File: src/rtl/hazard_pkg.sv
// Shared FSM encoding and forward-select codes for the pipeline hazard logic.
// Latency: n/a (types and constants only).
// Backpressure: n/a.
package hazard_pkg;

    typedef enum logic [1:0] {
        ST_RUN      = 2'd0,
        ST_MC_BUSY  = 2'd1,
        ST_MEM_WAIT = 2'd2
    } hazard_state_t;

    // ID/EX operand source selects.
    localparam logic [1:0] FWD_REGFILE = 2'b00;
    localparam logic [1:0] FWD_EXMEM   = 2'b01;
    localparam logic [1:0] FWD_MEMWB   = 2'b10;

endpackage

File: src/rtl/fwd_select_unit.sv
// Forward-select for one ID source operand; EX/MEM result wins over MEM/WB.
// Latency: purely combinational.
// Backpressure: none; the select is captured only when ID/EX is enabled.
// Ports: i_rs (operand index), i_ex_rd/i_ex_reg_write, i_mem_rd/i_mem_reg_write,
//        o_sel (00 regfile, 01 EX/MEM, 10 MEM/WB).
module fwd_select_unit
    import hazard_pkg::*;
#(
    parameter int REG_ADDR_W = 5
) (
    input  logic [REG_ADDR_W-1:0] i_rs,
    input  logic [REG_ADDR_W-1:0] i_ex_rd,
    input  logic                  i_ex_reg_write,
    input  logic [REG_ADDR_W-1:0] i_mem_rd,
    input  logic                  i_mem_reg_write,
    output logic [1:0]            o_sel
);

    logic w_ex_hit;
    logic w_mem_hit;

    // x0 is hard-wired zero, so a write to it never produces a forwardable value.
    assign w_ex_hit  = i_ex_reg_write  && (i_ex_rd  != '0) && (i_ex_rd  == i_rs);
    assign w_mem_hit = i_mem_reg_write && (i_mem_rd != '0) && (i_mem_rd == i_rs);

    always_comb begin
        o_sel = FWD_REGFILE;
        if (w_ex_hit) begin
            o_sel = FWD_EXMEM;
        end else if (w_mem_hit) begin
            o_sel = FWD_MEMWB;
        end
    end

endmodule

File: src/rtl/hazard_stall_controller.sv
// Pipeline sequencer: PC/IF-ID/ID-EX/EX-MEM enables and flushes, ID forward selects, stall counter.
// Latency: all enables, flushes and selects are combinational from state and inputs.
// Backpressure: dmem_ready=0 freezes every stage; multi-cycle EX ops and load-use freeze upstream.
// Ports: i_clk, i_rst_n (sync, active-low); ID operands i_id_rs*/i_id_rs*_used; EX/MEM
//        destinations and write/load flags; i_ex_mc_start/i_ex_mc_cycles; i_branch_taken;
//        i_dmem_ready; outputs o_*_en, o_*_flush, o_exmem_bubble, o_fwd_rs*_sel, o_busy,
//        o_stall_count.
module hazard_stall_controller
    import hazard_pkg::*;
#(
    parameter int REG_ADDR_W = 5,
    parameter int MC_CNT_W   = 6,
    parameter int PERF_W     = 32
) (
    input  logic                  i_clk,
    input  logic                  i_rst_n,
    input  logic [REG_ADDR_W-1:0] i_id_rs1,
    input  logic [REG_ADDR_W-1:0] i_id_rs2,
    input  logic                  i_id_rs1_used,
    input  logic                  i_id_rs2_used,
    input  logic [REG_ADDR_W-1:0] i_ex_rd,
    input  logic                  i_ex_reg_write,
    input  logic                  i_ex_mem_read,
    input  logic [REG_ADDR_W-1:0] i_mem_rd,
    input  logic                  i_mem_reg_write,
    input  logic                  i_ex_mc_start,
    input  logic [MC_CNT_W-1:0]   i_ex_mc_cycles,
    input  logic                  i_branch_taken,
    input  logic                  i_dmem_ready,
    output logic                  o_pc_en,
    output logic                  o_ifid_en,
    output logic                  o_idex_en,
    output logic                  o_exmem_en,
    output logic                  o_ifid_flush,
    output logic                  o_idex_flush,
    output logic                  o_exmem_bubble,
    output logic [1:0]            o_fwd_rs1_sel,
    output logic [1:0]            o_fwd_rs2_sel,
    output logic                  o_busy,
    output logic [PERF_W-1:0]     o_stall_count
);

    hazard_state_t         r_state;
    hazard_state_t         w_state_nxt;
    hazard_state_t         w_eff_state;
    logic [MC_CNT_W-1:0]   r_mc_cnt;
    logic [MC_CNT_W-1:0]   w_mc_cnt_nxt;
    logic [PERF_W-1:0]     r_stall_count;

    logic                  w_pc_en;
    logic                  w_ifid_en;
    logic                  w_idex_en;
    logic                  w_exmem_en;
    logic                  w_ifid_flush;
    logic                  w_idex_flush;
    logic                  w_exmem_bubble;
    logic                  w_load_use;
    logic                  w_mc_long;
    logic [MC_CNT_W-1:0]   w_mc_rem;
    logic [1:0]            w_fwd_rs1;
    logic [1:0]            w_fwd_rs2;

    fwd_select_unit #(.REG_ADDR_W(REG_ADDR_W)) u_fwd_rs1 (
        .i_rs            (i_id_rs1),
        .i_ex_rd         (i_ex_rd),
        .i_ex_reg_write  (i_ex_reg_write),
        .i_mem_rd        (i_mem_rd),
        .i_mem_reg_write (i_mem_reg_write),
        .o_sel           (w_fwd_rs1)
    );

    fwd_select_unit #(.REG_ADDR_W(REG_ADDR_W)) u_fwd_rs2 (
        .i_rs            (i_id_rs2),
        .i_ex_rd         (i_ex_rd),
        .i_ex_reg_write  (i_ex_reg_write),
        .i_mem_rd        (i_mem_rd),
        .i_mem_reg_write (i_mem_reg_write),
        .o_sel           (w_fwd_rs2)
    );

    assign w_load_use = i_ex_mem_read && (i_ex_rd != '0) &&
                        ((i_id_rs1_used && (i_id_rs1 == i_ex_rd)) ||
                         (i_id_rs2_used && (i_id_rs2 == i_ex_rd)));

    // r_mc_cnt holds the number of MC_BUSY cycles still to spend frozen. The start
    // cycle is itself a frozen cycle, so an N-cycle op needs N-2 MC_BUSY cycles
    // and the PC is held for N-1 cycles; the result is captured on the next RUN cycle.
    assign w_mc_long = i_ex_mc_start && (i_ex_mc_cycles >= MC_CNT_W'(2));
    assign w_mc_rem  = i_ex_mc_cycles - MC_CNT_W'(2);

    // Leaving a memory wait resumes whatever was interrupted, in the same cycle.
    assign w_eff_state = (r_state == ST_MEM_WAIT) ?
                         ((r_mc_cnt != '0) ? ST_MC_BUSY : ST_RUN) : r_state;

    always_comb begin
        w_pc_en        = 1'b1;
        w_ifid_en      = 1'b1;
        w_idex_en      = 1'b1;
        w_exmem_en     = 1'b1;
        w_ifid_flush   = 1'b0;
        w_idex_flush   = 1'b0;
        w_exmem_bubble = 1'b0;
        w_state_nxt    = r_state;
        w_mc_cnt_nxt   = r_mc_cnt;

        if (!i_rst_n) begin
            w_pc_en      = 1'b0;
            w_ifid_en    = 1'b0;
            w_idex_en    = 1'b0;
            w_exmem_en   = 1'b0;
            w_ifid_flush = 1'b1;
            w_idex_flush = 1'b1;
            w_state_nxt  = ST_RUN;
            w_mc_cnt_nxt = '0;
        end else if (!i_dmem_ready) begin
            // Full freeze; the multi-cycle countdown is parked, not lost.
            w_pc_en     = 1'b0;
            w_ifid_en   = 1'b0;
            w_idex_en   = 1'b0;
            w_exmem_en  = 1'b0;
            w_state_nxt = ST_MEM_WAIT;
        end else begin
            case (w_eff_state)
                ST_MC_BUSY: begin
                    w_pc_en        = 1'b0;
                    w_ifid_en      = 1'b0;
                    w_idex_en      = 1'b0;
                    w_exmem_bubble = 1'b1;
                    if (r_mc_cnt <= MC_CNT_W'(1)) begin
                        w_state_nxt  = ST_RUN;
                        w_mc_cnt_nxt = '0;
                    end else begin
                        w_state_nxt  = ST_MC_BUSY;
                        w_mc_cnt_nxt = r_mc_cnt - MC_CNT_W'(1);
                    end
                end
                default: begin
                    w_state_nxt = ST_RUN;
                    if (w_mc_long) begin
                        w_pc_en        = 1'b0;
                        w_ifid_en      = 1'b0;
                        w_idex_en      = 1'b0;
                        w_exmem_bubble = 1'b1;
                        w_mc_cnt_nxt   = w_mc_rem;
                        // A 2-cycle op is fully covered by the start cycle alone.
                        w_state_nxt    = (w_mc_rem != '0) ? ST_MC_BUSY : ST_RUN;
                    end else if (i_branch_taken) begin
                        w_ifid_flush = 1'b1;
                        w_idex_flush = 1'b1;
                    end else if (w_load_use) begin
                        w_pc_en      = 1'b0;
                        w_ifid_en    = 1'b0;
                        w_idex_flush = 1'b1;
                    end
                end
            endcase
        end
    end

    always_ff @(posedge i_clk) begin
        if (!i_rst_n) begin
            r_state       <= ST_RUN;
            r_mc_cnt      <= '0;
            r_stall_count <= '0;
        end else begin
            r_state  <= w_state_nxt;
            r_mc_cnt <= w_mc_cnt_nxt;
            if (!w_pc_en && (r_stall_count != '1)) begin
                r_stall_count <= r_stall_count + PERF_W'(1);
            end
        end
    end

    assign o_pc_en        = w_pc_en;
    assign o_ifid_en      = w_ifid_en;
    assign o_idex_en      = w_idex_en;
    assign o_exmem_en     = w_exmem_en;
    assign o_ifid_flush   = w_ifid_flush;
    assign o_idex_flush   = w_idex_flush;
    assign o_exmem_bubble = w_exmem_bubble;
    assign o_fwd_rs1_sel  = i_rst_n ? w_fwd_rs1 : FWD_REGFILE;
    assign o_fwd_rs2_sel  = i_rst_n ? w_fwd_rs2 : FWD_REGFILE;
    assign o_busy         = i_rst_n && (r_state != ST_RUN);
    assign o_stall_count  = r_stall_count;

endmodule

File: config.mk
export PLATFORM = ihp-sg13g2
export DESIGN_NAME = hazard_stall_controller
export DESIGN_NICKNAME = d
export VERILOG_FILES = /design/src/rtl/hazard_pkg.sv /design/src/rtl/fwd_select_unit.sv /design/src/rtl/hazard_stall_controller.sv
export SDC_FILE = /design/constraint.sdc
export NUM_CORES = 1
export LEC_CHECK = 0
export ABC_AREA = 1
export BUFFER_PORTS_ARGS = -buffer_cell sg13g2_buf_4
export CORE_MARGIN = 20
export CORE_UTILIZATION = 55
export DETAILED_ROUTE_END_ITERATION = 16
export HOLD_SLACK_MARGIN = 0.03
export PLACE_DENSITY_LB_ADDON = 0.2
export SKIP_LAST_GASP = 1
export SLEW_MARGIN = 25
export SYNTH_ARGS = -nofsm -noshare
export SYNTH_HDL_FRONTEND = slang
export SYNTH_SLANG_ARGS = --single-unit
File: constraint.sdc
create_clock -name i_clk -period 2.9 [get_ports i_clk]
set_input_delay 0.435 -clock i_clk [delete_from_list [all_inputs] [get_ports i_clk]]
set_output_delay 0.435 -clock i_clk [all_outputs]
set_load 0.05 [all_outputs]
File: ihp-sg13g2_excerpts/config.mk
# Some lines of ihp-sg13g2/config.mk
# A value set with ?= is a default, which the design's own settings replace.
export DONT_USE_CELLS += \
sg13g2_lgcp_1 \
sg13g2_sighold \
sg13g2_slgcp_1 \
sg13g2_dfrbp_2
export CORE_MARGIN ?= 17.5
export PLACE_DENSITY ?= 0.65
export MIN_ROUTING_LAYER    ?= Metal2
export MAX_ROUTING_LAYER    ?= Metal5
File: ihp-sg13g2_excerpts/tech.lef
# Some lines of ihp-sg13g2/lef/sg13g2_tech.lef
LAYER Metal1
  TYPE ROUTING ;
  DIRECTION HORIZONTAL ;
  PITCH 0.42 ;
  WIDTH 0.16 ;
END Metal1
LAYER Metal2
  TYPE ROUTING ;
  DIRECTION VERTICAL ;
  PITCH 0.48 ;
  WIDTH 0.20 ;
END Metal2
LAYER Metal3
  TYPE ROUTING ;
  DIRECTION HORIZONTAL ;
  PITCH 0.42 ;
  WIDTH 0.20 ;
END Metal3
LAYER Metal4
  TYPE ROUTING ;
  DIRECTION VERTICAL ;
  PITCH 0.48 ;
  WIDTH 0.20 ;
END Metal4
LAYER Metal5
  TYPE ROUTING ;
  DIRECTION HORIZONTAL ;
  PITCH 0.42 ;
  WIDTH 0.20 ;
END Metal5
# Some lines of ihp-sg13g2/lef/sg13g2_stdcell.lef
SITE CoreSite
  CLASS CORE ;
  SIZE 0.48 BY 3.78 ;
END CoreSite
File: ihp-sg13g2_excerpts/setRC.tcl
# Some lines of ihp-sg13g2/setRC.tcl
# Resistance in kohm and capacitance in pF, per um of wire. Final timing uses extracted values instead.
set_layer_rc -layer Metal2 -resistance 2.53519E-03 -capacitance 1.69121E-04
set_layer_rc -layer Metal3 -resistance 1.54329E-03 -capacitance 1.82832E-04
set_layer_rc -layer Metal4 -resistance 6.31424E-04 -capacitance 1.66454E-04
set_layer_rc -layer Metal5 -resistance 6.84051E-04 -capacitance 8.57431E-05
set_wire_rc -signal -resistance 2.07259E-03 -capacitance 1.73072E-04
set_wire_rc -clock -resistance 2.48603E-03 -capacitance 1.44812E-04
File: ihp-sg13g2_excerpts/cells.lib
/* An excerpt, not the whole library; the values are those that the flow read. It holds, for a
   selection of cell families, the type with the most total area after synthesis (run 1). Some cells
   of the worst setup path after synthesis (run 1) are included. Delay tables are given for some
   arcs of that path. Where several tables fit an arc's edges, the slowest sets its delay; tables
   that set no delay on this path are left out. The other tables are samples, cut to their first
   index points. Other cells, attributes and tables are omitted. */
/* ihp-sg13g2/lib/sg13g2_stdcell_typ_1p20V_25C.lib */
library (sg13g2_stdcell_typ_1p20V_25C) {
  delay_model : table_lookup;
  capacitive_load_unit (1,pf);
  leakage_power_unit : "1pW";
  time_unit : "1ns";
  voltage_unit : "1V";
  nom_temperature : 25;
  nom_voltage : 1.2;
  operating_conditions (sg13g2_stdcell_typ_1p20V_25C) {
    process : 1;
    temperature : 25;
    voltage : 1.2;
  }
  lu_table_template (TIMING_DELAY_7x7ds1) {
    variable_1 : input_net_transition;
    variable_2 : total_output_net_capacitance;
  }
  power_lut_template (passive_POWER_7x1ds1) {
    variable_1 : input_transition_time;
  }
  cell (sg13g2_a21o_1) {
    area : 12.7008;
    pin (X) {
      direction : "output";
      function : "((A1*A2)+B1)";
      timing () {
        related_pin : "A2";
        timing_sense : positive_unate;
        timing_type : combinational;
        when : "!B1";
        cell_fall (TIMING_DELAY_7x7ds1) {
          index_1 ("0.0186, 0.0966, 0.174, 0.3294, 0.6408, 1.263, 2.5074");
          index_2 ("0.001, 0.0234, 0.039, 0.0648, 0.108, 0.18, 0.3");
          values ( \
            "0.100553, 0.165033, 0.201213, 0.259171, 0.355489, 0.515701, 0.782203", \
            "0.131804, 0.196942, 0.23306, 0.291116, 0.387456, 0.548023, 0.814058", \
            "0.153553, 0.220067, 0.256482, 0.31468, 0.411171, 0.57123, 0.837844", \
            "0.18601, 0.25557, 0.292401, 0.350942, 0.447564, 0.607951, 0.87445", \
            "0.229472, 0.306266, 0.343796, 0.40263, 0.499519, 0.660145, 0.926723", \
            "0.282862, 0.371853, 0.412092, 0.472445, 0.56862, 0.728643, 0.996356", \
            "0.351107, 0.459021, 0.503041, 0.567354, 0.664991, 0.826321, 1.09324" \
          );
        }
      }
    }
    pin (A1) {
      direction : "input";
      capacitance : 0.00271758;
    }
    pin (A2) {
      direction : "input";
      capacitance : 0.00280734;
    }
    pin (B1) {
      direction : "input";
      capacitance : 0.00263163;
    }
  }
  cell (sg13g2_a21oi_1) {
    area : 9.072;
    cell_leakage_power : 114.477;
    pin (Y) {
      direction : "output";
      function : "!((A1*A2)+B1)";
    }
    pin (A1) {
      direction : "input";
      capacitance : 0.00301392;
    }
    pin (A2) {
      direction : "input";
      capacitance : 0.00304949;
    }
    pin (B1) {
      direction : "input";
      capacitance : 0.00287829;
    }
  }
  cell (sg13g2_dfrbpq_1) {
    area : 48.9888;
    cell_leakage_power : 510.516;
    pin (Q) {
      direction : "output";
      function : "IQ";
    }
    pin (CLK) {
      direction : "input";
      capacitance : 0.00276968;
      internal_power () {
        rise_power (passive_POWER_7x1ds1) {
          index_1 ("0.0186, 0.0966");
          values ( \
            "0.0110468, 0.0106605" \
          );
        }
      }
    }
    pin (D) {
      direction : "input";
      capacitance : 0.00141962;
    }
    pin (RESET_B) {
      direction : "input";
      capacitance : 0.00508666;
    }
    ff (IQ,IQN) {
      clear : "RESET_B'";
      clocked_on : "CLK";
      next_state : "D";
    }
  }
  cell (sg13g2_inv_1) {
    area : 5.4432;
    cell_leakage_power : 63.0032;
    pin (Y) {
      direction : "output";
      function : "!(A)";
    }
    pin (A) {
      direction : "input";
      capacitance : 0.00286745;
    }
  }
  cell (sg13g2_nand2_1) {
    area : 7.2576;
    cell_leakage_power : 81.2456;
    pin (Y) {
      direction : "output";
      function : "!(A*B)";
    }
    pin (A) {
      direction : "input";
      capacitance : 0.00288593;
    }
    pin (B) {
      direction : "input";
      capacitance : 0.00297812;
    }
  }
  cell (sg13g2_nor2_1) {
    area : 7.2576;
    cell_leakage_power : 82.9235;
    pin (Y) {
      direction : "output";
      function : "!(A+B)";
      timing () {
        related_pin : "A";
        timing_sense : negative_unate;
        timing_type : combinational;
        cell_rise (TIMING_DELAY_7x7ds1) {
          index_1 ("0.0186, 0.0966, 0.174, 0.3294, 0.6408, 1.263, 2.5074");
          index_2 ("0.001, 0.0234, 0.039, 0.0648, 0.108, 0.18, 0.3");
          values ( \
            "0.0419479, 0.172917, 0.262696, 0.410879, 0.65908, 1.07259, 1.76256", \
            "0.0656106, 0.20404, 0.294121, 0.442904, 0.691418, 1.10509, 1.79543", \
            "0.078468, 0.231196, 0.322426, 0.471306, 0.720053, 1.13415, 1.82326", \
            "0.0942048, 0.278964, 0.376611, 0.528871, 0.778382, 1.19248, 1.88214", \
            "0.113173, 0.354733, 0.468592, 0.635964, 0.89528, 1.31255, 2.0027", \
            "0.138483, 0.462657, 0.607311, 0.806095, 1.09842, 1.54006, 2.23976", \
            "0.171975, 0.607649, 0.801928, 1.06065, 1.41535, 1.92632, 2.68189" \
          );
        }
      }
    }
    pin (A) {
      direction : "input";
      capacitance : 0.00304068;
    }
    pin (B) {
      direction : "input";
      capacitance : 0.00291906;
    }
  }
}
Use of the excerpt's cells after synthesis (run 1)
{ "synth_cell_usage": {"columns": ["cell", "count", "area_um2"], "rows": [
  ["dfrbpq_1", 40, 1959.6],
  ["nand2_1", 86, 624.2],
  ["nor2_1", 45, 326.6],
  ["a21oi_1", 32, 290.3],
  ["inv_1", 52, 283.0],
  ["a21o_1", 3, 38.1],
  ["other types (19)", 135, 1465.7],
  ["total", 393, 4987.4]
]} }

Slew, load and delay along the worst setup path after synthesis (run 1)
Ideal clock, no wire load.
{ "synth_launch": {"kind": "input-to-output", "input_arrival_ns": 0.4350} }
{ "synth_path_arcs": {"columns": ["cell", "arc", "edges", "input_transition_ns", "load_pF", "cell_delay_ns", "out_arrival_ns"], "rows": [
  ["nor2_1", "A to Y", "fall to rise", 0.0000, 0.0140, 0.1115, 0.5465],
  ["nand3b_1", "B to Y", "rise to fall", 0.1309, 0.0087, 0.1407, 0.6872],
  ["a21o_1", "A2 to X", "fall to fall", 0.1082, 0.0057, 0.1488, 0.8360],
  ["nor2_1", "B to Y", "fall to rise", 0.0362, 0.0614, 0.3948, 1.2307],
  ["nand2_1", "A to Y", "rise to fall", 0.5124, 0.0166, 0.2426, 1.4733],
  ["inv_1", "A to Y", "fall to rise", 0.1907, 0.0202, 0.1501, 1.6234],
  ["buf_1", "A to X", "rise to rise", 0.1199, 0.0792, 0.3113, 1.9347],
  ["buf_1", "A to X", "rise to rise", 0.3290, 0.0500, 0.2766, 2.2114]
]} }
{ "synth_path_end": {"t_arrival_ns": 2.2114, "required_ns": 2.4650, "setup_slack_ns": 0.2536} }

==> flow_summary.toml, run 1 <==
[sta]
finalCriticalPeriod_ns = 2.66
setup-violations-final = 0
hold_viol_final = 0
report.final.slew_viol_count = 0
tightestPinTransition_ns = 0.229
skew_ns = 0.00713
fmax_mhz = 376
tns_ns = 0
setup_ws_ns = 0.237
drv_fanout = 0
fin_crit_sh = 0.918
relSlewSlack = 0.909
hold_ws_ns = 0.304

[die]
start_util = 0.578
top_level_ports = 80
rows = 24
die-area_um2 = 18300
core_um2 = 8620
die_w_um = 135
die_h_um = 135
tapCellCount = 0

[global_routing]
antenna_found_initial = 0
grt_overflow_total = 0
grt_pass1_wl_um = 17700
grt_pass1_vias = 2825
track_usage = 0.0863
grt_start_max_net_pins = 9

[min_path]
hp-class = "flop to flop"
whs_path_depth = 2
worstHoldEndpoint = "r_mc_cnt[4]"
min_from = "r_mc_cnt[4]"

[place]
preCtsSetupSlack_ns = 0.116
place_area_um2 = 6420
port_buffers = 79
place_inst = 516
place_congestion = 0.566
hpwl_um = 9430

[worst_setup_path]
crit_path_end_kind = "flop"
r2r-start = "o_stall_count[1]"
rr_endpoint = "o_stall_count[10]"
worstSetupPathType = "flop to flop"
rrSetupSlack_ns = 0.24
cp.required_ns = 3.00
cp-start-kind = "flop"
cp_data_arrival_time_ns = 2.77
r2r_cells = 17
cp_max_fo = 8

[yosys]
yosysTopAreaCell = "dfrbpq_1"
ys_ff_latch = 40
syn_area_um2 = 4990
syn_area_per_cell_um2 = 12.7
netlist.area_leader.share = 0.393
synthDistinctLibCells = 25
yosysWarnings = 1
synth-seq-area-share = 0.393
syn_inst = 393
synth.area.top_cells = "dfrbpq_1 39%, nand2_1 13%, nor2_1 6.5%"

[routing]
wire_per_inst_um = 21.1
ant_nets = 0
dr.pass1.iters = 4
route.vias.total = 2889
drc_errors = 0
first_iter_violations = 218
drt-total-wl_um = 11200
via_per_inst = 5.44

[finish]
area_growth_pct = 32.2
design_area_um2 = 6600
mostFrequentLayoutCells = "88 x buf_4, 86 x nand2_1, 52 x inv_1"
drive_gt1_frac = 0.179
layout_commonest_cell = "buf_4"
finalNetCount = 569
final_util = 0.765
final_cells = 531
diodes = 0
fillCellCount = 430

[clocking]
cts_tree = "built"
clock_latency_ns = 0.23
ctsResizeCount = 0
cts_inserted_buffers = 9
clock_path_buffers = 2
cts_hold_buf = 0
clock_sinks = 40
cts-root-buf = "buf_4"
cts_max_level = 3
clkTransAtPathRegs_ns = 0.04

[flow_run]
cap_violations = 0

[status]
status = "finished, final reports clean"

[power_and_ir_drop]
power.total_mw = 1.18
powerDensity_nw_per_um2 = 179
ir_drop_mv = 2.31
leakage_nw = 162
[layer usage]
metal | track usage | routed length, µm
Metal4 | 0.000262 | 458
Metal5 | 0 | 0
Metal2 | 0.232 | 6090
Metal3 | 0.126 | 4680
[worst max-delay path by stage]
stage	start	end	slack, ns	depth (start not counted)
2_1_floorplan	i_ex_mc_cycles[1]	o_pc_en	0.25	8
3_3_place_gp	o_stall_count[1]	o_stall_count[13]	0.30	15
3_5_place_dp	o_stall_count[1]	o_stall_count[13]	0.12	15
4_1_cts	o_stall_count[1]	o_stall_count[13]	0.10	15
5_1_grt	o_stall_count[1]	o_stall_count[6]	-0.02	17
6_report	o_stall_count[1]	o_stall_count[10]	0.24	17
[power by group]
part           switching [mW]  total [mW]  internal [mW]
Sequential            0.00847       0.774          0.765
Clock                   0.116       0.230          0.114
Combinational           0.102       0.178         0.0762
[final cells by class]
| cell class | count | area (µm²) | share of cell area |
|---|---|---|---|
| clock buffer | 9 | 131 | 0.0198 |
| inverter | 52 | 283 | 0.0429 |
| multi-input combinational | 289 | 2620 | 0.398 |
| sequential | 40 | 1960 | 0.297 |
| tie | 40 | 290 | 0.0440 |
| timing repair buffer | 101 | 1310 | 0.198 |
[registers in the layout, indices dropped and copies added (netlist names)]
signal / cells
o_stall_count: 32
r_mc_cnt: 6
r_state: 2
[logic make-up after synthesis]
family          synth area share
simple gates               0.354
compound gates            0.0996
flops                      0.393
buf+inv                   0.0797
xor+xnor                  0.0728
other cells              0.00146
[worst max-delay path, cell delays in order, from the launching register on]
cell and delay (ns):
dfrbpq_1 0.21, nand2_2 0.08, nor3_2 0.14, nand4_1 0.25, nor3_2 0.16, nand4_1 0.21
nor3_2 0.15, nand4_1 0.20, nor3_2 0.16, nand3_1 0.12, nor3_2 0.13, nand4_1 0.14
buf_2 0.13, buf_1 0.09, buf_1 0.15, nand3_1 0.09, nand2_1 0.07, nor2_1 0.06
[cells in the mapped netlist, drive strengths merged]
cell type	instances
nand2b	7
a21oi	32
nand4	11
buf	11
xnor2	16
a22oi	10
nor4	4
inv	52
nand3	24
tiehi	1
nand2	87
xor2	9
nand3b	1
nor3	20
a21o	3
o21ai	5
a221oi	1
dfrbpq	40
nor2b	14
nor2	45
[timing repair]
item	CTS	global route
endpoints found under the hold margin	0	0
endpoints found under the setup margin	0	23
setup buffers	0	6
Power figures use the tool's default switching activity.
==> run 2, diff against run 1 <==
Settings changed: CORE_UTILIZATION 55 to 56, SYNTH_HIERARCHICAL from default to 1.
==> run 2 against run 1 <==
  * Synthesized cell count is 16% higher
  * Hold slack better by 0.0099 ns
  * Sequential share of layout area shrank 3.6 points
  * Core utilization fell by 2.4 points
  * Maximum frequency decreased by 0.31%
  * Sequential cell count unchanged
  * Clock skew shrank 0.0015 ns
  * Global-route usage shrank 0.31 points
  * Non-clock buffer count shrank 3
  * Area after synthesis rose by 20%
  * Register-to-register slack about the same
  * Largest cell class unchanged
==> flow_summary.toml, run 2 <==
[die]
tapCellCount = 0
top_level_ports = 80
start_util = 0.592
die_w_um = 144
rows = 26
core_um2 = 10100
die_h_um = 144
die-area_um2 = 20600

[finish]
final_util = 0.741
design_area_um2 = 7520
layout_commonest_cell = "buf_4"
drive_gt1_frac = 0.326
diodes = 0
largest_reg_flops = 32
finalNetCount = 627
area_growth_pct = 25.2
fillCellCount = 528
mostFrequentLayoutCells = "88 x buf_4, 63 x nand2_1, 61 x inv_1"

[power_and_ir_drop]
leakage_nw = 204
ir_drop_mv = 1.62
powerDensity_nw_per_um2 = 177

[place]
port_buffers = 79
place_congestion = 0.554
hpwl_um = 10100
place_area_um2 = 7360

[sta]
finalCriticalPeriod_ns = 2.67
report.final.slew_viol_count = 0
hold_ws_ns = 0.314
fin_crit_sh = 0.921
drv_fanout = 0
tightestPinTransition_ns = 0.280
relSlewSlack = 0.888
fmax_mhz = 374
skew_ns = 0.00564
hold_viol_final = 0
setup-violations-final = 0

[clocking]
clkTransAtPathRegs_ns = 0.04
clock_sinks = 40
clock_path_buffers = 2
cts_hold_buf = 0
clock_latency_ns = 0.23
cts-root-buf = "buf_4"
cts_inserted_buffers = 9
cts_tree = "built"
cts_max_level = 3

[worst_setup_path]
cp_slowest_cell = "dfrbpq_1"
max_stage_delay_ns = 0.25
cpLargestDelayFamily = "simple AND/OR/NAND/NOR gates"
cp_max_fo = 8
cp.required_ns = 3.01
cp-start-kind = "flop"
critical_path.cell_chain = "nand2_2, nor3_2, nand4_1, nor3_2, nand4_1, nor3_2, nand4_1, buf_2, nor2_2, nand3_1, nor2b_2, nand3_1, nor3_2, nor2_2, buf_1, nor2_2, nor3_2"
path_buf_inv = 2
worstSetupPathType = "flop to flop"
rrSetupSlack_ns = 0.23
cp_data_arrival_time_ns = 2.78
crit_top_cell = "nor3_2"
crit_path_end_kind = "flop"

[global_routing]
antenna_found_initial = 0
track_usage = 0.0832
grt_pass1_wl_um = 19200
grt_overflow_total = 0
grt_start_max_net_pins = 9
grt_pass1_vias = 3097

[yosys]
synth-seq-area-share = 0.326
yosysTopAreaCell = "dfrbpq_1"
synthFlopType = "dfrbpq_1"
synth.area.top_cells = "dfrbpq_1 33%, nor2_2 8.5%, nand2_1 7.6%"
synth_common_cells = "63 x nand2_1, 61 x inv_1, 47 x nor2_2, 41 x nor2_1, 40 x dfrbpq_1"
synth_most_common_cell = "nand2_1"
ys_ff_latch = 40
syn_area_um2 = 6000
syn_area_per_cell_um2 = 13.2
netlist.area_leader.share = 0.326
synthDistinctLibCells = 31
syn_inst = 456
yosysWarnings = 5

[routing]
first_iter_violations = 147
wire_per_inst_um = 20.7
ant_nets = 0
drt-total-wl_um = 12200
route.vias.total = 3187
dr.pass1.iters = 4
drc_errors = 0
via_per_inst = 5.41

[min_path]
hp-class = "flop to flop"

[flow_run]
cap_violations = 0

[status]
status = "finished, final reports clean"
[run 2: cell types whose count changed in the layout (fill, tap and decap cells not counted), sizes merged, moves of 4 or more]
cell	before	now
nor2	45	88
inv	52	64
nand2	87	75
nor3	20	29
xnor2	16	24
o21ai	5	11
a21oi	32	27
xor2	9	13
[run 2: worst register-to-register path, stage delays in order, from the launching register on]
cell	delay, ns
dfrbpq_1	0.25
nand2_2	0.10
nor3_2	0.14
nand4_1	0.23
nor3_2	0.17
nand4_1	0.18
nor3_2	0.17
nand4_1	0.16
buf_2	0.13
nor2_2	0.09
nand3_1	0.10
nor2b_2	0.09
nand3_1	0.17
nor3_2	0.12
nor2_2	0.11
buf_1	0.21
nor2_2	0.10
nor3_2	0.04
[run 2: cell type report]
| type | instances | area (µm²) | area share |
|---|---|---|---|
| Inverter | 64 | 357 | 0.0476 |
| Clock buffer | 9 | 131 | 0.0174 |
| Multi-Input combinational cell | 338 | 3490 | 0.464 |
| Sequential cell | 40 | 1960 | 0.261 |
| Timing Repair Buffer | 98 | 1290 | 0.171 |
| Tie cell | 40 | 290 | 0.0386 |
[run 2: final timing paths]
path | cells after the start | startpoint | to
max | 17 | o_stall_count[0] | o_stall_count[8]
min | 2 | r_mc_cnt[5] | r_mc_cnt[5]
max reg2reg | 17 | o_stall_count[0] | o_stall_count[8]
min reg2reg | 2 | r_mc_cnt[5] | r_mc_cnt[5]
[run 2: logic make-up after synthesis]
group / share of synthesized area
simple gates: 0.412
xor+xnor: 0.0895
other cells: 0.00121
compound gates: 0.0801
buf+inv: 0.0910
flops: 0.326
[run 2: stage by stage]
step / setup WS (ns) / cells / setup TNS (ns) / total power [mW]
after floorplan: 0.350 / 495 / 0 / 1.00
after global placement: 0.306 / 577 / 0 / 1.09
after detailed placement: 0.165 / 577 / 0 / 1.10
after CTS: 0.163 / 586 / 0 / 1.33
after global routing: -0.0125 / 589 / -0.0619 / 1.38
final: 0.229 / 589 / 0 / 1.33
[run 2: power breakdown]
group / total (mW) / internal (mW) / switching (mW)
registers: 0.808 / 0.784 / 0.0239
logic: 0.289 / 0.118 / 0.171
clock network: 0.234 / 0.114 / 0.120
total: 1.33 / 1.02 / 0.315
[run 2: routing by layer]
layer   wire [µm]  up-vias  GRT usage
Metal1          -     1706          -
Metal2       6930     1385      0.229
Metal3       4860       94      0.117
Metal4        386        2   0.000230
Metal5          7        -          0
[run 2: repair_timing]
item,in CTS,in global routing
hold endpoints to repair,0,0
setup endpoints to repair,0,29
setup buffers,0,3
gates resized for setup,0,1
==> run 3, diff against run 2 <==
Settings changed: CORE_ASPECT_RATIO from default to 1.5, PLACE_DENSITY from default to 0.82, PLACE_DENSITY_LB_ADDON 0.2 to default.
==> run 3 against run 2 <==
  * Maximum frequency is 0.71% higher
  * Sequential power hardly changed
  * Power grew 0.14%
  * Die area rose by 0.83%
  * Global-route usage about the same
  * Register-to-register slack better by 0.02 ns
  * Non-clock buffer count is 5 higher
  * Clock-buffer cell count unchanged
  * Largest power group unchanged
==> flow_summary.toml, run 3 (same netlist as run 2, synthesis figures left out) <==
[status]
status = "finished, final reports clean"

[sta]
setup_ws_ns = 0.248
skew_ns = 0.00360
report.final.slew_viol_count = 0
relSlewSlack = 0.887
setup-violations-final = 0
rsz0062_at_grt = "no"
tightestPinTransition_ns = 0.284
fin_crit_sh = 0.915
tns_ns = 0
drv_fanout = 0
hold_ws_ns = 0.316
finalCriticalPeriod_ns = 2.65
hold_viol_final = 0
fmax_mhz = 377

[global_routing]
grt_pass1_vias = 3085
grt_pass1_wl_um = 19900
track_usage = 0.0834
grt_overflow_total = 0
antenna_found_initial = 0
grt_start_max_net_pins = 9

[worst_setup_path]
rrSetupSlack_ns = 0.25
r2r-start = "o_stall_count[0]"
crit_path_end_kind = "flop"
cp_max_fo = 8
cp_data_arrival_time_ns = 2.75
cp-start-kind = "flop"
r2r_cells = 18
worstSetupPathType = "flop to flop"
rr_endpoint = "o_stall_count[20]"
cp.required_ns = 3.00

[power_and_ir_drop]
p_int_mw = 1.02
swShare = 0.238
leakage_nw = 206
ir_drop_mv = 1.61
power.total_mw = 1.33
seqPwrFrac = 0.606
clkPwrFrac = 0.178
powerDensity_nw_per_um2 = 176
comb_power_share = 0.216
p_switching_mw = 0.317

[die]
core_um2 = 10200
start_util = 0.591
die_h_um = 167
rows = 32
die_w_um = 125
top_level_ports = 80
die-area_um2 = 20800
tapCellCount = 0

[clocking]
clock_path_buffers = 2
cts_hold_buf = 0
cts_tree = "built"
cts-root-buf = "buf_4"
ctsResizeCount = 0
cts_max_level = 3
clkTransAtPathRegs_ns = 0.04
cts_inserted_buffers = 9
clock_latency_ns = 0.22
clock_sinks = 40

[min_path]
min_from = "r_mc_cnt[2]"
worstHoldEndpoint = "r_mc_cnt[2]"
whs_path_depth = 2
hp-class = "flop to flop"

[place]
place_congestion = 0.579
hpwl_um = 10200
place_area_um2 = 7390
port_buffers = 79
preCtsSetupSlack_ns = 0.164
place_inst = 581

[routing]
via_per_inst = 5.35
route.vias.total = 3178
wire_per_inst_um = 20.5
ant_nets = 0
first_iter_violations = 196
drt-total-wl_um = 12200
drc_errors = 0
dr.pass1.iters = 4

[finish]
finalNetCount = 632
multi_input_area_um2 = 3490
fillCellCount = 511
final_util = 0.743
final_cells = 594
largest_reg_flops = 32
layout_commonest_cell = "buf_4"
seq_area_um2 = 1960
mostFrequentLayoutCells = "88 x buf_4, 63 x nand2_1, 61 x inv_1"
design_area_um2 = 7550
drive_gt1_frac = 0.323
area_growth_pct = 25.8
diodes = 0

[flow_run]
cap_violations = 0
## run 3: changes by cell type in the layout (fill, tap and decap cells not counted)
cell / change
buf_1: +5
## run 3: worst max path at each step
| stage | start | end | cells after the start |
|---|---|---|---|
| 2_1_floorplan | o_stall_count[0] | o_stall_count[4] | 16 |
| 3_3_place_gp | o_stall_count[0] | o_stall_count[19] | 16 |
| 3_5_place_dp | o_stall_count[0] | o_stall_count[27] | 15 |
| 4_1_cts | o_stall_count[0] | o_stall_count[20] | 16 |
| 5_1_grt | o_stall_count[0] | o_stall_count[25] | 17 |
| 6_report | o_stall_count[0] | o_stall_count[20] | 18 |
## run 3: final cells by class
type / count / share of cell area
tie: 40 / 0.0384
sequential: 40 / 0.259
clock buffer: 9 / 0.0173
timing repair buffer: 103 / 0.175
inverter: 64 / 0.0473
multi-input combinational: 338 / 0.462
## run 3: timing repair
| item | CTS | global route |
|---|---|---|
| setup buffers | 0 | 4 |
| hold endpoints to repair | 0 | 0 |
| setup endpoints to repair | 0 | 29 |
## run 3: power by group through the flow
stage | registers (mW) | clock network, mW | logic [mW]
after detailed placement | 0.817 | 0 | 0.287
after floorplan | 0.844 | 0 | 0.161
after global routing | 0.811 | 0.261 | 0.313
after global placement | 0.815 | 0 | 0.282
final | 0.808 | 0.237 | 0.288
after CTS | 0.808 | 0.245 | 0.288
## run 3: routing by layer
metal,wire [µm],GRT usage
Metal3,4790,0.115
Metal4,379,0.000667
Metal2,7010,0.233
Metal5,0,0
## run 3: worst max-delay path, stage by stage, from the launching register on
cell and delay [ns]:
dfrbpq_1 0.25, nand2_2 0.10, nor3_2 0.14, nand4_1 0.14, buf_2 0.12, nor3_2 0.12, nand4_1 0.21, nor3_2 0.19
nand4_1 0.14, buf_2 0.12, nor2_2 0.08, nand3_1 0.10, nor2b_2 0.08, nand3_1 0.19, nor3_2 0.12, nor2_2 0.11
buf_1 0.16, nor2_1 0.10, nor3_2 0.04
